### src/rtl/operand_gen.sv
// Burst operand-pair generator feeding the operand-capture stage (const/incr/lfsr/cross patterns).
// Define OPERAND_GEN_STALL_EN to add the stall_i port that pauses a burst without losing elements.
module operand_gen #(
  parameter int unsigned CNT_W  = 16,
  parameter logic [7:0]  SEED_A = 8'hA5,
  parameter logic [7:0]  SEED_B = 8'h5A
) (
  input  logic             clk,
  input  logic             rst,
  input  logic             start_i,
`ifdef OPERAND_GEN_STALL_EN
  input  logic             stall_i,
`endif
  input  logic [1:0]       mode_i,
  input  logic [CNT_W-1:0] count_i,
  input  logic [7:0]       a_init_i,
  input  logic [7:0]       b_init_i,
  output logic [7:0]       a_o,
  output logic [7:0]       b_o,
  output logic             valid_o,
  output logic             busy_o,
  output logic             done_o
);

  typedef enum logic {IDLE, RUN} state_t;
  typedef enum logic [1:0] {M_CONST = 2'd0, M_INCR = 2'd1, M_LFSR = 2'd2, M_CROSS = 2'd3} mode_t;

  state_t           state;
  mode_t            mode_q;
  logic [CNT_W-1:0] remaining;
  logic             stall;
  logic [7:0]       a_load;
  logic [7:0]       b_load;
  logic [7:0]       a_next;
  logic [7:0]       b_next;

`ifdef OPERAND_GEN_STALL_EN
  assign stall = stall_i;
`else
  assign stall = 1'b0;
`endif

  function automatic logic [7:0] lfsr_next(input logic [7:0] x);
    return {x[6:0], x[7] ^ x[5] ^ x[4] ^ x[3]};
  endfunction

  // A zero seed would lock the LFSR at zero forever, so substitute the seed parameter.
  always_comb begin
    a_load = a_init_i;
    b_load = b_init_i;
    if (mode_t'(mode_i) == M_LFSR) begin
      if (a_init_i == 8'd0) a_load = SEED_A;
      if (b_init_i == 8'd0) b_load = SEED_B;
    end
  end

  always_comb begin
    a_next = a_o;
    b_next = b_o;
    case (mode_q)
      M_CONST: begin
        a_next = a_o;
        b_next = b_o;
      end
      M_INCR: begin
        a_next = a_o + 8'd1;
        b_next = b_o + 8'd1;
      end
      M_LFSR: begin
        a_next = lfsr_next(a_o);
        b_next = lfsr_next(b_o);
      end
      M_CROSS: begin
        a_next = a_o + 8'd1;
        b_next = b_o - 8'd1;
      end
      default: ;
    endcase
  end

  always_ff @(posedge clk) begin
    if (rst) begin
      state     <= IDLE;
      mode_q    <= M_CONST;
      remaining <= '0;
      a_o       <= 8'd0;
      b_o       <= 8'd0;
      valid_o   <= 1'b0;
      busy_o    <= 1'b0;
      done_o    <= 1'b0;
    end else begin
      done_o <= 1'b0;
      case (state)
        IDLE: begin
          valid_o <= 1'b0;
          busy_o  <= 1'b0;
          if (start_i) begin
            if (count_i != '0) begin
              mode_q    <= mode_t'(mode_i);
              a_o       <= a_load;
              b_o       <= b_load;
              remaining <= count_i - CNT_W'(1);
              valid_o   <= 1'b1;
              busy_o    <= 1'b1;
              state     <= RUN;
            end else begin
              done_o <= 1'b1;
            end
          end
        end
        RUN: begin
          // A stall freezes the sequence; the held element is not counted again.
          if (stall) begin
            valid_o <= 1'b0;
          end else if (remaining != '0) begin
            a_o       <= a_next;
            b_o       <= b_next;
            remaining <= remaining - CNT_W'(1);
            valid_o   <= 1'b1;
          end else begin
            valid_o <= 1'b0;
            busy_o  <= 1'b0;
            done_o  <= 1'b1;
            state   <= IDLE;
          end
        end
        default: state <= IDLE;
      endcase
    end
  end

endmodule

### config.mk
export PLATFORM = ihp-sg13g2
export DESIGN_NAME = operand_gen
export DESIGN_NICKNAME = d
export VERILOG_FILES = /design/src/rtl/operand_gen.sv
export SDC_FILE = /design/constraint.sdc
export NUM_CORES = 1
export LEC_CHECK = 0
export ABC_CLOCK_PERIOD_IN_PS = 3490
export BUFFER_PORTS_ARGS = -buffer_cell sg13g2_buf_2
export CORE_MARGIN = 20
export CORE_UTILIZATION = 62
export CTS_CLUSTER_DIAMETER = 40
export DETAILED_ROUTE_END_ITERATION = 8
export HOLD_SLACK_MARGIN = 0.15
export PLACE_DENSITY = 0.83
export REMOVE_ABC_BUFFERS = 1
export SYNTH_ARGS = -nofsm -noshare
export SYNTH_HDL_FRONTEND = slang
export SYNTH_SLANG_ARGS = --single-unit
### constraint.sdc
create_clock -name clk -period 3.49 [get_ports clk]
set_input_delay 0.698 -clock clk [delete_from_list [all_inputs] [get_ports clk]]
set_output_delay 0.698 -clock clk [all_outputs]
set_load 0.01 [all_outputs]
---- After elaboration in Yosys (flattened, before gate mapping) ----
Cells that the tools add are included.
cells by class
  $add $sub $neg .......................... 5
  equality and inequality tests ........... 9
  mux-type cells .......................... 28
  bitwise logic cells ..................... 7
  reductions and logical operators ........ 9
operators with widths
  kind                                                                      count
  8-bit two-way mux                                                         10
  16-bit two-way mux                                                        3
  8-bit case mux with 2 select lines                                        3
  16-bit case mux with 2 select lines                                       1
  16-bit nonzero test                                                       2
  16-bit by 1-bit subtractor with 16-bit output (second input constant)     2
  8-bit case mux with 3 select lines                                        1
  8-bit by 1-bit adder with 8-bit output (second input constant)            2
  8-bit zero test                                                           2
  2-bit inequality test (second input constant)                             4
  8-bit by 1-bit subtractor with 8-bit output (second input constant)       1
  1-bit two-way mux                                                         7
  2-bit equality test (second input constant)                               3
  1-bit case mux with 2 select lines                                        3
  3-bit AND reduction                                                       2
  1-bit XOR                                                                 6
  4-bit AND reduction                                                       1
  2-bit by 1-bit equality test with 1-bit output (second input constant)    1
  2-bit zero test                                                           1
  2-bit by 1-bit inequality test with 1-bit output (second input constant)  1
  2-bit OR reduction                                                        1
  1-bit NOT                                                                 1
storage, ports and cells
  register bits ........................... 37
  input bits .............................. 37
  output and inout bits ................... 19
  word-level logic and storage cells ...... 65

---- Longest topological paths before layout ----
Gate-level depths: netlist of run 1.
  depth after elaboration ................. 6
  gate-level depth with buffers ........... 10
  mapped depth without buffers ............ 7

---- Least setup slack after synthesis of run 1 ----
OpenSTA, ideal clock, no wires.
  path type ............................... input-to-reg
  start ................................... in count_i[1]
  end ..................................... reg remaining[14]
  setup time .............................. 126 ps
  data arrival time ....................... 1658 ps
  required time ........................... 3364 ps
  setup slack ............................. 1706 ps
  stages .................................. 8
  path buffers ............................ 1
  cells stage by stage .................... nor4_1 a21oi_2 or3_1 or3_1 buf_2 mux2_1 o21ai_1 a21oi_1
between the ends
  longest elaborated chain between the ends .. 4
  elaborated cells between the ends (all ways) .. 7
  those cells by class .................... 1 x add/sub; 1 x eq/ne; 3 x mux; 2 x reduce/logical
ends and longest elaborated chain
  element                                        RTL line  text
  start: declaration                             15        input logic [CNT_W-1:0] count_i,
  16-bit by 1-bit subtractor with 16-bit output  102       remaining <= count_i - CNT_W'(1);
  16-bit two-way mux                             98        if (count_i != '0) begin
  16-bit two-way mux                             97        if (start_i) begin
  16-bit case mux with 2 select lines            93        case (state)
  end signal: assignment                         102
  end signal: assignment                         118       remaining <= remaining - CNT_W'(1);
  end: declaration                               30        logic [CNT_W-1:0] remaining;
Several ways; a longest one is shown, not always the timed one. The select of a mux whose other input is x is not followed.
A chain may end at the register's enable or synchronous reset.

---- Final worst setup path of run 1 ----
  start ................................... reg state
  end ..................................... reg remaining[8]
between the ends
  longest elaborated chain between the ends .. 3
  elaborated cells between the ends (all ways) .. 6
  those cells by class .................... 3 x eq/ne; 1 x mux; 1 x bitwise; 1 x reduce/logical
ends and longest elaborated chain
  element                          RTL line  text
  start: declaration               28        state_t state;
  start signal: assignment         83        state <= IDLE;
  start signal: assignment         105       state <= RUN;
  start signal: assignment         124       state <= IDLE;
  1-bit NOT (no line)              --
  2-bit inequality test (no line)  --
  3-bit AND reduction (no line)    --
Several ways; a longest one is shown, not always the timed one.

==> impl_metrics.yaml, run 1 <==
status:
  outcome: "finished, final reports clean"
routing:
  wire_per_inst_um: 22.6
  total_wire_length_after_detailed_routing_um: 12800
  metal3_length_um: 5290
  wl_metal4_um: 803
  postRouteAntennaNets: 0
  drcViolationCount: 0
  dr.first_iter.drc_count: 279
  metal2Wirelength_um: 6620
  drt-pass1-iter-count: 5
  num_vias: 3567
  detail_route.vias_per_cell: 6.31
min_path:
  min-delay-path-class: "reg2reg"
worst_setup_path:
  critical_path_peak_fanout: 8
  number_of_cells_on_the_worst_reg_to_reg_path: 12
  cp-endpoint: "remaining[8]"
  worst-endpoint-arrival_ps: 2310
  worst_ep_required_time_ps: 3580
  path_class: "reg2reg"
  regToRegSetupSlack_ps: 1270
  worst_r2r_endpoint: "remaining[8]"
  critPathCaptureType: "register"
  critical_path.startpoint: "state"
  worstSetupStartpointType: "register"
  crit-reg2reg-launch: "state"
global_routing:
  global_route.usage.total: 0.0959
  grt_max_degree: 9
  antenna_found_initial: 0
  grt_pass1_vias: 3368
  wire_length_of_the_first_global_routing_pass_um: 20400
  globalRouteOverflowTotal: 0
die:
  well_tap_count: 0
  core_footprint_um2: 8750
  floorplan.initialDensity: 0.663
  die_y_um: 137
  fp-row-count: 24
  floorplan.io_pins: 56
  die_area_um2: 18700
  x_dimension_of_the_die_um: 137
layout:
  nets_final: 601
  final_layout_size_suffix_gt1_frac: 0.124
  diodes: 0
  area.growth.synth_to_final_pct: 14.5
synth:
  total_of_warnings_raised_by_yosys: 1
  synth_common_cells: "nand2_1 (56), o21ai_1 (51), a21oi_1 (48), nor2_1 (44), dfrbpq_1 (37)"
  synth.top_cells.by_area: "dfrbpq_1 (31%), o21ai_1 (8.0%), a21oi_1 (7.5%)"
  synthDistinctLibCells: 33
  post-synth-top-count-cell: "nand2_1"
  ys_seq_area_frac: 0.312
  synth_top_area_cell: "dfrbpq_1"
  ys_seq_elements: 37
  yosys_most_used_dff: "dfrbpq_1"
  syn_avg_cell_area_um2: 12.5
  post_synth_inst_count: 464
  yosys.area.top_type_share: 0.312
  syn-cell-area_um2: 5810
timing:
  fin_setup_tns_ps: 0
  fin_hold_viols: 0
  unrepaired_setup_endpoints_after_global_routing: "no"
  fin_skew_ps: 5.57
  finalSetupViolCount: 0
  fraction_of_the_cycle_the_final_worst_path_needs: 0.636
  fin_hold_ws_ps: 320
  max_slew_margin: 0.874
  finalMaxSlewViolations: 0
  timing.fmax_ghz: 0.450
  period_needed_ps: 2220
  tightestPinTransition_ps: 316
  drv_fanout: 0
pwr:
  power-per-cell-area_nw_per_um2: 164
  net-switching-power_w: 0.000274
  irDropWorstVdd_v: 0.00202
  power.share.sequential: 0.588
  power.switching_fraction: 0.251
  power.share.combinational: 0.233
  clock_power_share: 0.179
  power.static_leakage_nw: 157
  cellInternalPower_w: 0.000819
clocking:
  clkSlewWorstSetupHoldPaths_ps: 40
  cts_htree_levels: 3
  clock_latency_at_the_later_pin_of_the_worst_skew_pair_ps: 230
  cts-resized-gates: 0
  cts_tree: "done"
  post_cts_hold_buffer_count: 0
  tritoncts_buffers: 9
  cts_root_buffer: "buf_4"
  clock_path_buffers: 2
  clk_sinks: 37
  cts_post_setup_buffers_inserted: 0
placed_design:
  numPortBuffers: 55
  place_hpwl_um: 10300
  place_congestion: 0.514
run:
  cap_viol_max_count: 0
-- how the worst min path moves through the flow --
stage	end	start	depth (start not counted)	slack [ps]
final	b_o[4]	b_o[4]	2	320
after global routing	remaining[4]	remaining[4]	2	340
after CTS	b_o[4]	b_o[4]	2	320
after detailed placement	b_o[4]	b_o[4]	2	310
after global placement	b_o[4]	b_o[4]	2	300
after floorplan	remaining[4]	remaining[4]	2	280
-- routing by layer --
metal   GRT usage  part of all wire  vias up
Metal4    0.00102             0.063       10
Metal3      0.139              0.41      161
Metal5          0            0.0045        -
Metal2      0.258              0.52     1593
Metal1          -                 -     1803
-- per-stage QoR --
stage                     worst slack [ps]  total power [W]  cell area (um2)  std cells   util
after floorplan                       1110         0.000805             5710        457      -
final                                 1270          0.00109             6650        565  0.760
after detailed placement              1150         0.000898             6500        553  0.743
after global routing                  1120          0.00114             6650        565  0.760
after global placement                1220         0.000889             6500        553  0.743
after CTS                             1310          0.00109             6650        565  0.760
-- state kept, by name, indices dropped and copies added (netlist names) --
name	flops
state	1
remaining	16
mode_q	2
done_o	1
busy_o	1
b_o	8
a_o	8
-- layout by cell type (no fill, tap or decap) --
master	synthesis	layout
tiehi	1	37
nor2_1	44	44
o21ai_1	51	51
nor3_2	3	3
dfrbpq_1	37	37
nor2b_1	11	11
nand3b_1	4	4
or3_1	7	7
and2_1	10	10
or2_1	9	9
a21oi_1	48	48
a22oi_1	13	13
xnor2_1	9	9
nand2_1	56	56
mux2_1	12	12
buf_2	10	55
or4_1	2	2
buf_1	30	41
nand3_1	19	19
nand4_1	5	5
inv_1	18	21
and3_1	1	1
xor2_1	5	5
nor4_1	12	12
nor3_1	19	19
buf_4	2	9
a21o_1	4	4
and4_1	1	1
nand2b_1	8	8
nor2_2	1	1
a21oi_2	2	2
a221oi_1	9	9
-- cell type report --
type,count,area [um2]
clock buffers,9,131
clock inverters,3,16.3
fillers,439,2100
inverters,18,98.0
multi-input cells,365,3530
flip-flops and latches,37,1810
tie cells,37,269
repair buffers,96,797
-- logic make-up (layout without fill, tap and decap cells) --
kind of cell              Yosys count  count (layout)  synth area share
DFF                                37              37             0.312
muxes                              12              12            0.0375
and+or+nand+nor                   212             212             0.320
buffers and inverters              61             126            0.0791
AOI/OAI and AO/OA                 127             127             0.215
xor gates and xnor gates           14              14            0.0350
other                               1              37           0.00125
-- power groups by stage --
stage	clock [W]	combinational, W	sequential [W]
3_5_place_dp	0	0.000249	0.000648
5_1_grt	0.000219	0.000280	0.000645
3_3_place_gp	0	0.000243	0.000647
2_1_floorplan	0	0.000148	0.000657
4_1_cts	0.000201	0.000250	0.000642
6_report	0.000196	0.000254	0.000642
-- critical path: stages (launching register included) --
cell	delay, ps
dfrbpq_1	260
buf_1	200
buf_1	220
mux2_1	230
or2_1	190
nor3_2	140
a22oi_1	160
buf_1	160
buf_1	150
buf_1	160
o21ai_1	60
nand2_1	70
a21oi_1	90
No activity file was read; power rests on OpenSTA's default activity.
==> run 2, diff against run 1 <==
ABC_AREA = 1   (was unset)
ABC_CLOCK_PERIOD_IN_PS = 2250   (was 3490)
CORE_UTILIZATION = 58   (was 62)
PLACE_DENSITY = 0.8   (was 0.83)
clock period = 2.25 ns   (was 3.49 ns; I/O delays follow)
==> run 2 against run 1 <==
Power grew 59%; worst hold slack gained 3.4 ps; critical path type unchanged; count of clock-buffer cells in the layout did not move; register-to-register slack got worse by 1100 ps; cell area shrank 7.1%; cell count down 4.2%.
==> impl_metrics.yaml, run 2 <==
status:
  outcome: "finished, final reports clean"
placed_design:
  place_congestion: 0.538
  numPortBuffers: 55
  place_hpwl_um: 8790
  place_area_um2: 6010
timing:
  tightestPinTransition_ps: 222
  finalMaxSlewViolations: 0
  period_needed_ps: 2070
  max_slew_margin: 0.911
  finalSetupViolCount: 0
  fraction_of_the_cycle_the_final_worst_path_needs: 0.921
  fin_hold_viols: 0
  timing.fmax_ghz: 0.483
  fin_setup_tns_ps: 0
  fin_skew_ps: 4.41
  drv_fanout: 0
worst_setup_path:
  worst_r2r_endpoint: "remaining[10]"
  critical_path.startpoint: "state"
  critPathCaptureType: "register"
  worst_ep_required_time_ps: 2340
  worstSetupStartpointType: "register"
  critical_path_peak_fanout: 8
  cp-endpoint: "remaining[10]"
  worst-endpoint-arrival_ps: 2170
  crit-reg2reg-launch: "state"
  regToRegSetupSlack_ps: 180
  number_of_cells_on_the_worst_reg_to_reg_path: 14
  path_class: "reg2reg"
layout:
  nets_final: 577
  mostFrequentLayoutCell: "nand2_1"
  final_cell_area_um2: 6180
  area.growth.synth_to_final_pct: 19.8
  layout_common_cells: "nand2_1 (59), buf_2 (58), inv_1 (57), a21oi_1 (44), o21ai_1 (40)"
  final_layout_size_suffix_gt1_frac: 0.139
  largest_reg_flops: 16
  top_register: "remaining"
  diodes: 0
  layout_top_registers: "remaining x16, a_o x8, b_o x8"
routing:
  wire_per_inst_um: 20.0
  drt-pass1-iter-count: 4
  detail_route.vias_per_cell: 5.65
  postRouteAntennaNets: 0
  dr.first_iter.drc_count: 174
  drcViolationCount: 0
  total_wire_length_after_detailed_routing_um: 10800
  num_vias: 3056
synth:
  yosys.area.top_type_share: 0.352
  total_of_warnings_raised_by_yosys: 1
  post_synth_inst_count: 422
  syn_avg_cell_area_um2: 12.2
  post-synth-top-count-cell: "nand2_1"
  syn-cell-area_um2: 5160
  ys_seq_elements: 37
  synthDistinctLibCells: 29
  synth_common_cells: "nand2_1 (59), inv_1 (54), a21oi_1 (44), o21ai_1 (40), nor2_1 (39)"
  yosys_most_used_dff: "dfrbpq_1"
  synth_top_area_cell: "dfrbpq_1"
  synth.top_cells.by_area: "dfrbpq_1 (35%), nand2_1 (8.3%), a21oi_1 (7.7%)"
  ys_seq_area_frac: 0.352
clocking:
  clk_sinks: 37
  cts_root_buffer: "buf_4"
  clock_latency_at_the_later_pin_of_the_worst_skew_pair_ps: 220
  cts_htree_levels: 3
  clkSlewWorstSetupHoldPaths_ps: 40
  tritoncts_buffers: 9
  post_cts_hold_buffer_count: 0
  clock_path_buffers: 2
  cts_tree: "done"
global_routing:
  wire_length_of_the_first_global_routing_pass_um: 17500
  grt_max_degree: 9
  antenna_found_initial: 0
  globalRouteOverflowTotal: 0
  global_route_metal4_utilization: 0.00159
  grt_pass1_vias: 2987
  groute.layer.metal2.usage: 0.221
  global_route.usage.total: 0.0851
  global_route.usage.metal3: 0.130
  busiest_layer: "Metal2"
run:
  cap_viol_max_count: 0
die:
  floorplan.io_pins: 56
  fp-row-count: 24
  well_tap_count: 0
  die_area_um2: 18000
  die_y_um: 134
  floorplan.initialDensity: 0.604
  core_footprint_um2: 8530
  x_dimension_of_the_die_um: 134
pwr:
  power.static_leakage_nw: 173
  power-per-cell-area_nw_per_um2: 282
  irDropWorstVdd_v: 0.00205
min_path:
  min-delay-path-class: "reg2reg"
-- run 2: worst min path at each step --
stage	depth (start not counted)	slack [ps]	to	start
global placement	2	310	mode_q[1]	mode_q[1]
CTS	2	330	mode_q[1]	mode_q[1]
floorplan	2	290	remaining[15]	remaining[15]
global route	2	350	mode_q[1]	mode_q[1]
finish	2	320	mode_q[1]	mode_q[1]
detailed placement	2	320	mode_q[1]	mode_q[1]
-- run 2: critical path, cell delays in order, from the launching register on --
cell and delay, ps:
dfrbpq_2 250, buf_8 110, nand2_1 50, nand2_1 110, nor2_2 120, nand4_1 160, nor3_2 130, nand4_1 170
nor3_2 170, nand4_1 200, nand2_2 90, nand2_2 110, buf_2 140, nand2_1 50, nor2b_1 100
-- run 2: area by class of cell --
cell class / count / area (um2)
clock buffers: 9 / 131
clock inverters: 3 / 16.3
fillers: 452 / 2360
inverters: 55 / 305
multi-input cells: 313 / 2890
flip-flops and latches: 37 / 1810
tie cells: 37 / 269
repair buffers: 87 / 753
-- run 2: repair_timing --
action | CTS | global route
endpoints found under the hold margin | 0 | 0
gates resized for setup | 0 | 2
setup endpoints to repair | 0 | 15
setup buffers | 0 | 3
-- run 2: kinds of logic after synthesis --
kind of cell	Yosys count	synth area share
simple gates	193	0.317
compound gates	101	0.190
buf+inv	71	0.0866
flops	37	0.352
xor+xnor	19	0.0535
other cells	1	0.00141
-- run 2: report_power, final --
group	switching, W	internal [W]
clock network	0.000151	0.000150
logic	0.000243	0.000181
registers	0.0000424	0.000973
total	0.000437	0.00130
-- run 2: metrics by stage --
stage	power [W]	instances	setup WS (ps)	utilization	hold WS (ps)
floorplan	0.00130	442	-174	-	288
global placement	0.00143	526	151	0.704	312
detailed placement	0.00144	526	45.5	0.704	315
CTS	0.00175	538	119	0.721	328
global route	0.00184	541	-15.1	0.724	355
finish	0.00174	541	178	0.724	324
-- run 2: metal layers --
layer / wire (um) / share of wire
Metal2: 5510 / 0.51
Metal3: 4690 / 0.43
Metal4: 603 / 0.056
Metal5: 0 / 0
==> run 3, diff against run 2 <==
PLACE_DENSITY = 0.83   (was 0.8)
==> run 3 against run 2 <==
Count of clock-buffer cells in the layout unchanged; clock skew increased by 3.2 ps; register-to-register slack got worse by 20 ps; first-iteration DRC count increased by 17%; largest cell class unchanged.
==> impl_metrics.yaml, run 3 (synthesis results as in run 2) <==
die:
  floorplan.io_pins: 56
  die_y_um: 134
  core_footprint_um2: 8530
  die_area_um2: 18000
  x_dimension_of_the_die_um: 134
  well_tap_count: 0
  fp-row-count: 24
  floorplan.initialDensity: 0.604
status:
  outcome: "finished, final reports clean"
layout:
  mostFrequentLayoutCell: "nand2_1"
  area.growth.synth_to_final_pct: 20.8
  layout_common_cells: "nand2_1 (59), inv_1 (57), buf_2 (57), a21oi_1 (44), o21ai_1 (40)"
  top_register: "remaining"
  layout_top_registers: "remaining x16, a_o x8, b_o x8"
  final_layout_size_suffix_gt1_frac: 0.138
  diodes: 0
  nets_final: 581
  largest_reg_flops: 16
worst_setup_path:
  critical_path_buf_inv_count: 2
  max_stage_delay_ps: 250
  cpMostUsedCell: "nand3_1"
  crit_path_cell_trace: "buf_2 > buf_2 > o21ai_1 > nand3_1 > nor3_1 > nand3_1 > nor3_1 > nand3_1 > nor3_2 > nand3_1 > nand3_1 > nand2_1 > nor2b_1"
  number_of_cells_on_the_worst_reg_to_reg_path: 13
  crit-reg2reg-launch: "state"
  path_delay_family: "simple AND/OR/NAND/NOR gates"
  worst-endpoint-arrival_ps: 2190
  critical_path_peak_fanout: 8
  worstSetupStartpointType: "register"
  worst_r2r_endpoint: "remaining[2]"
  path_class: "reg2reg"
  regToRegSetupSlack_ps: 150
  worst_ep_required_time_ps: 2350
  cp_slowest_cell: "dfrbpq_1"
  critPathCaptureType: "register"
timing:
  drv_fanout: 0
  fin_setup_tns_ps: 0
  fraction_of_the_cycle_the_final_worst_path_needs: 0.932
  finalSetupViolCount: 0
  fin_hold_viols: 0
  timing.fmax_ghz: 0.477
  finalMaxSlewViolations: 0
  fin_skew_ps: 7.65
  period_needed_ps: 2100
  max_slew_margin: 0.916
  fin_hold_ws_ps: 328
  tightestPinTransition_ps: 210
global_routing:
  grt_max_degree: 9
  global_route.usage.metal3: 0.124
  wire_length_of_the_first_global_routing_pass_um: 17400
  groute.layer.metal2.usage: 0.222
  busiest_layer: "Metal2"
  global_route_metal4_utilization: 0.00319
  antenna_found_initial: 0
  global_route.usage.total: 0.0840
  globalRouteOverflowTotal: 0
  grt_pass1_vias: 2937
routing:
  total_wire_length_after_detailed_routing_um: 11000
  drcViolationCount: 0
  drt-pass1-iter-count: 4
  num_vias: 3125
  postRouteAntennaNets: 0
  detail_route.vias_per_cell: 5.73
  dr.first_iter.drc_count: 203
  wire_per_inst_um: 20.2
clocking:
  clk_sinks: 37
  tritoncts_buffers: 9
  clock_path_buffers: 2
  cts_root_buffer: "buf_4"
  clock_latency_at_the_later_pin_of_the_worst_skew_pair_ps: 220
  clkSlewWorstSetupHoldPaths_ps: 50
  cts_tree: "done"
  cts_htree_levels: 3
min_path:
  min-delay-path-class: "reg2reg"
  timing.hold.worst_path_depth: 2
  hold_path.startpoint: "remaining[15]"
  worstHoldEndpoint: "remaining[15]"
pwr:
  power-per-cell-area_nw_per_um2: 282
  irDropWorstVdd_v: 0.00220
  power.static_leakage_nw: 167
placed_design:
  place_hpwl_um: 8880
  place_congestion: 0.533
  numPortBuffers: 55
run:
  cap_viol_max_count: 0
==> run 3: changes by cell type in the layout (fill, tap and decap cells not counted) <==
| cell | previous run | this run |
|---|---|---|
| nor3_1 | 5 | 4 |
| dfrbpq_2 | 1 | 0 |
| nor3_2 | 2 | 3 |
| dfrbpq_1 | 36 | 37 |
| buf_8 | 1 | 2 |
| buf_2 | 58 | 57 |
| buf_1 | 28 | 32 |
==> run 3: final cells by class <==
class                      count  area [um2]
tie                           37         269
clock inverter                 3        16.3
inverter                      55         305
multi-input combinational    313        2900
clock buffer                   9         131
fill                         464        2310
sequential                    37        1810
timing repair buffer          91         797
==> run 3: worst max-delay path by stage <==
stage | start | end | cells past startpoint
2_1_floorplan | state | remaining[0] | 13
3_3_place_gp | count_i[0] | remaining[13] | 14
3_5_place_dp | count_i[0] | remaining[1] | 14
4_1_cts | state | remaining[13] | 13
5_1_grt | state | remaining[13] | 13
6_report | state | remaining[2] | 13
==> run 3: worst min-delay path, cell delays in order, from the launching register on <==
cell and delay, ps:
dfrbpq_1 190, nand3_1 50, a21oi_1 50
==> run 3: routing by layer <==
metal | routed length, um | share of wire
Metal2 | 5680 | 0.52
Metal3 | 4670 | 0.42
Metal4 | 645 | 0.059
Metal5 | 0 | 0
==> run 3: report_power, final <==
group / internal, W / switching [W]
registers: 0.000973 / 0.0000415
logic: 0.000184 / 0.000249
clock network: 0.000151 / 0.000156
total: 0.00131 / 0.000447
==> run 3: through the flow <==
| step | setup WS (ps) | utilization | power, W | area (um2) | instances |
|---|---|---|---|---|---|
| floorplan | -174 | - | 0.00130 | 5280 | 442 |
| global placement | 43.7 | 0.707 | 0.00143 | 6040 | 528 |
| detailed placement | 9.93 | 0.707 | 0.00145 | 6040 | 528 |
| CTS | 77.6 | 0.724 | 0.00175 | 6180 | 540 |
| global route | -35.2 | 0.730 | 0.00184 | 6230 | 545 |
| finish | 153 | 0.730 | 0.00175 | 6230 | 545 |
==> run 3: timing repair <==
| action | in CTS | in global routing |
|---|---|---|
| hold endpoints to repair | 0 | 0 |
| setup endpoints to repair | 0 | 15 |
| gates resized for setup | 0 | 1 |
| hold buffers | 0 | 0 |
| setup buffers | 0 | 5 |
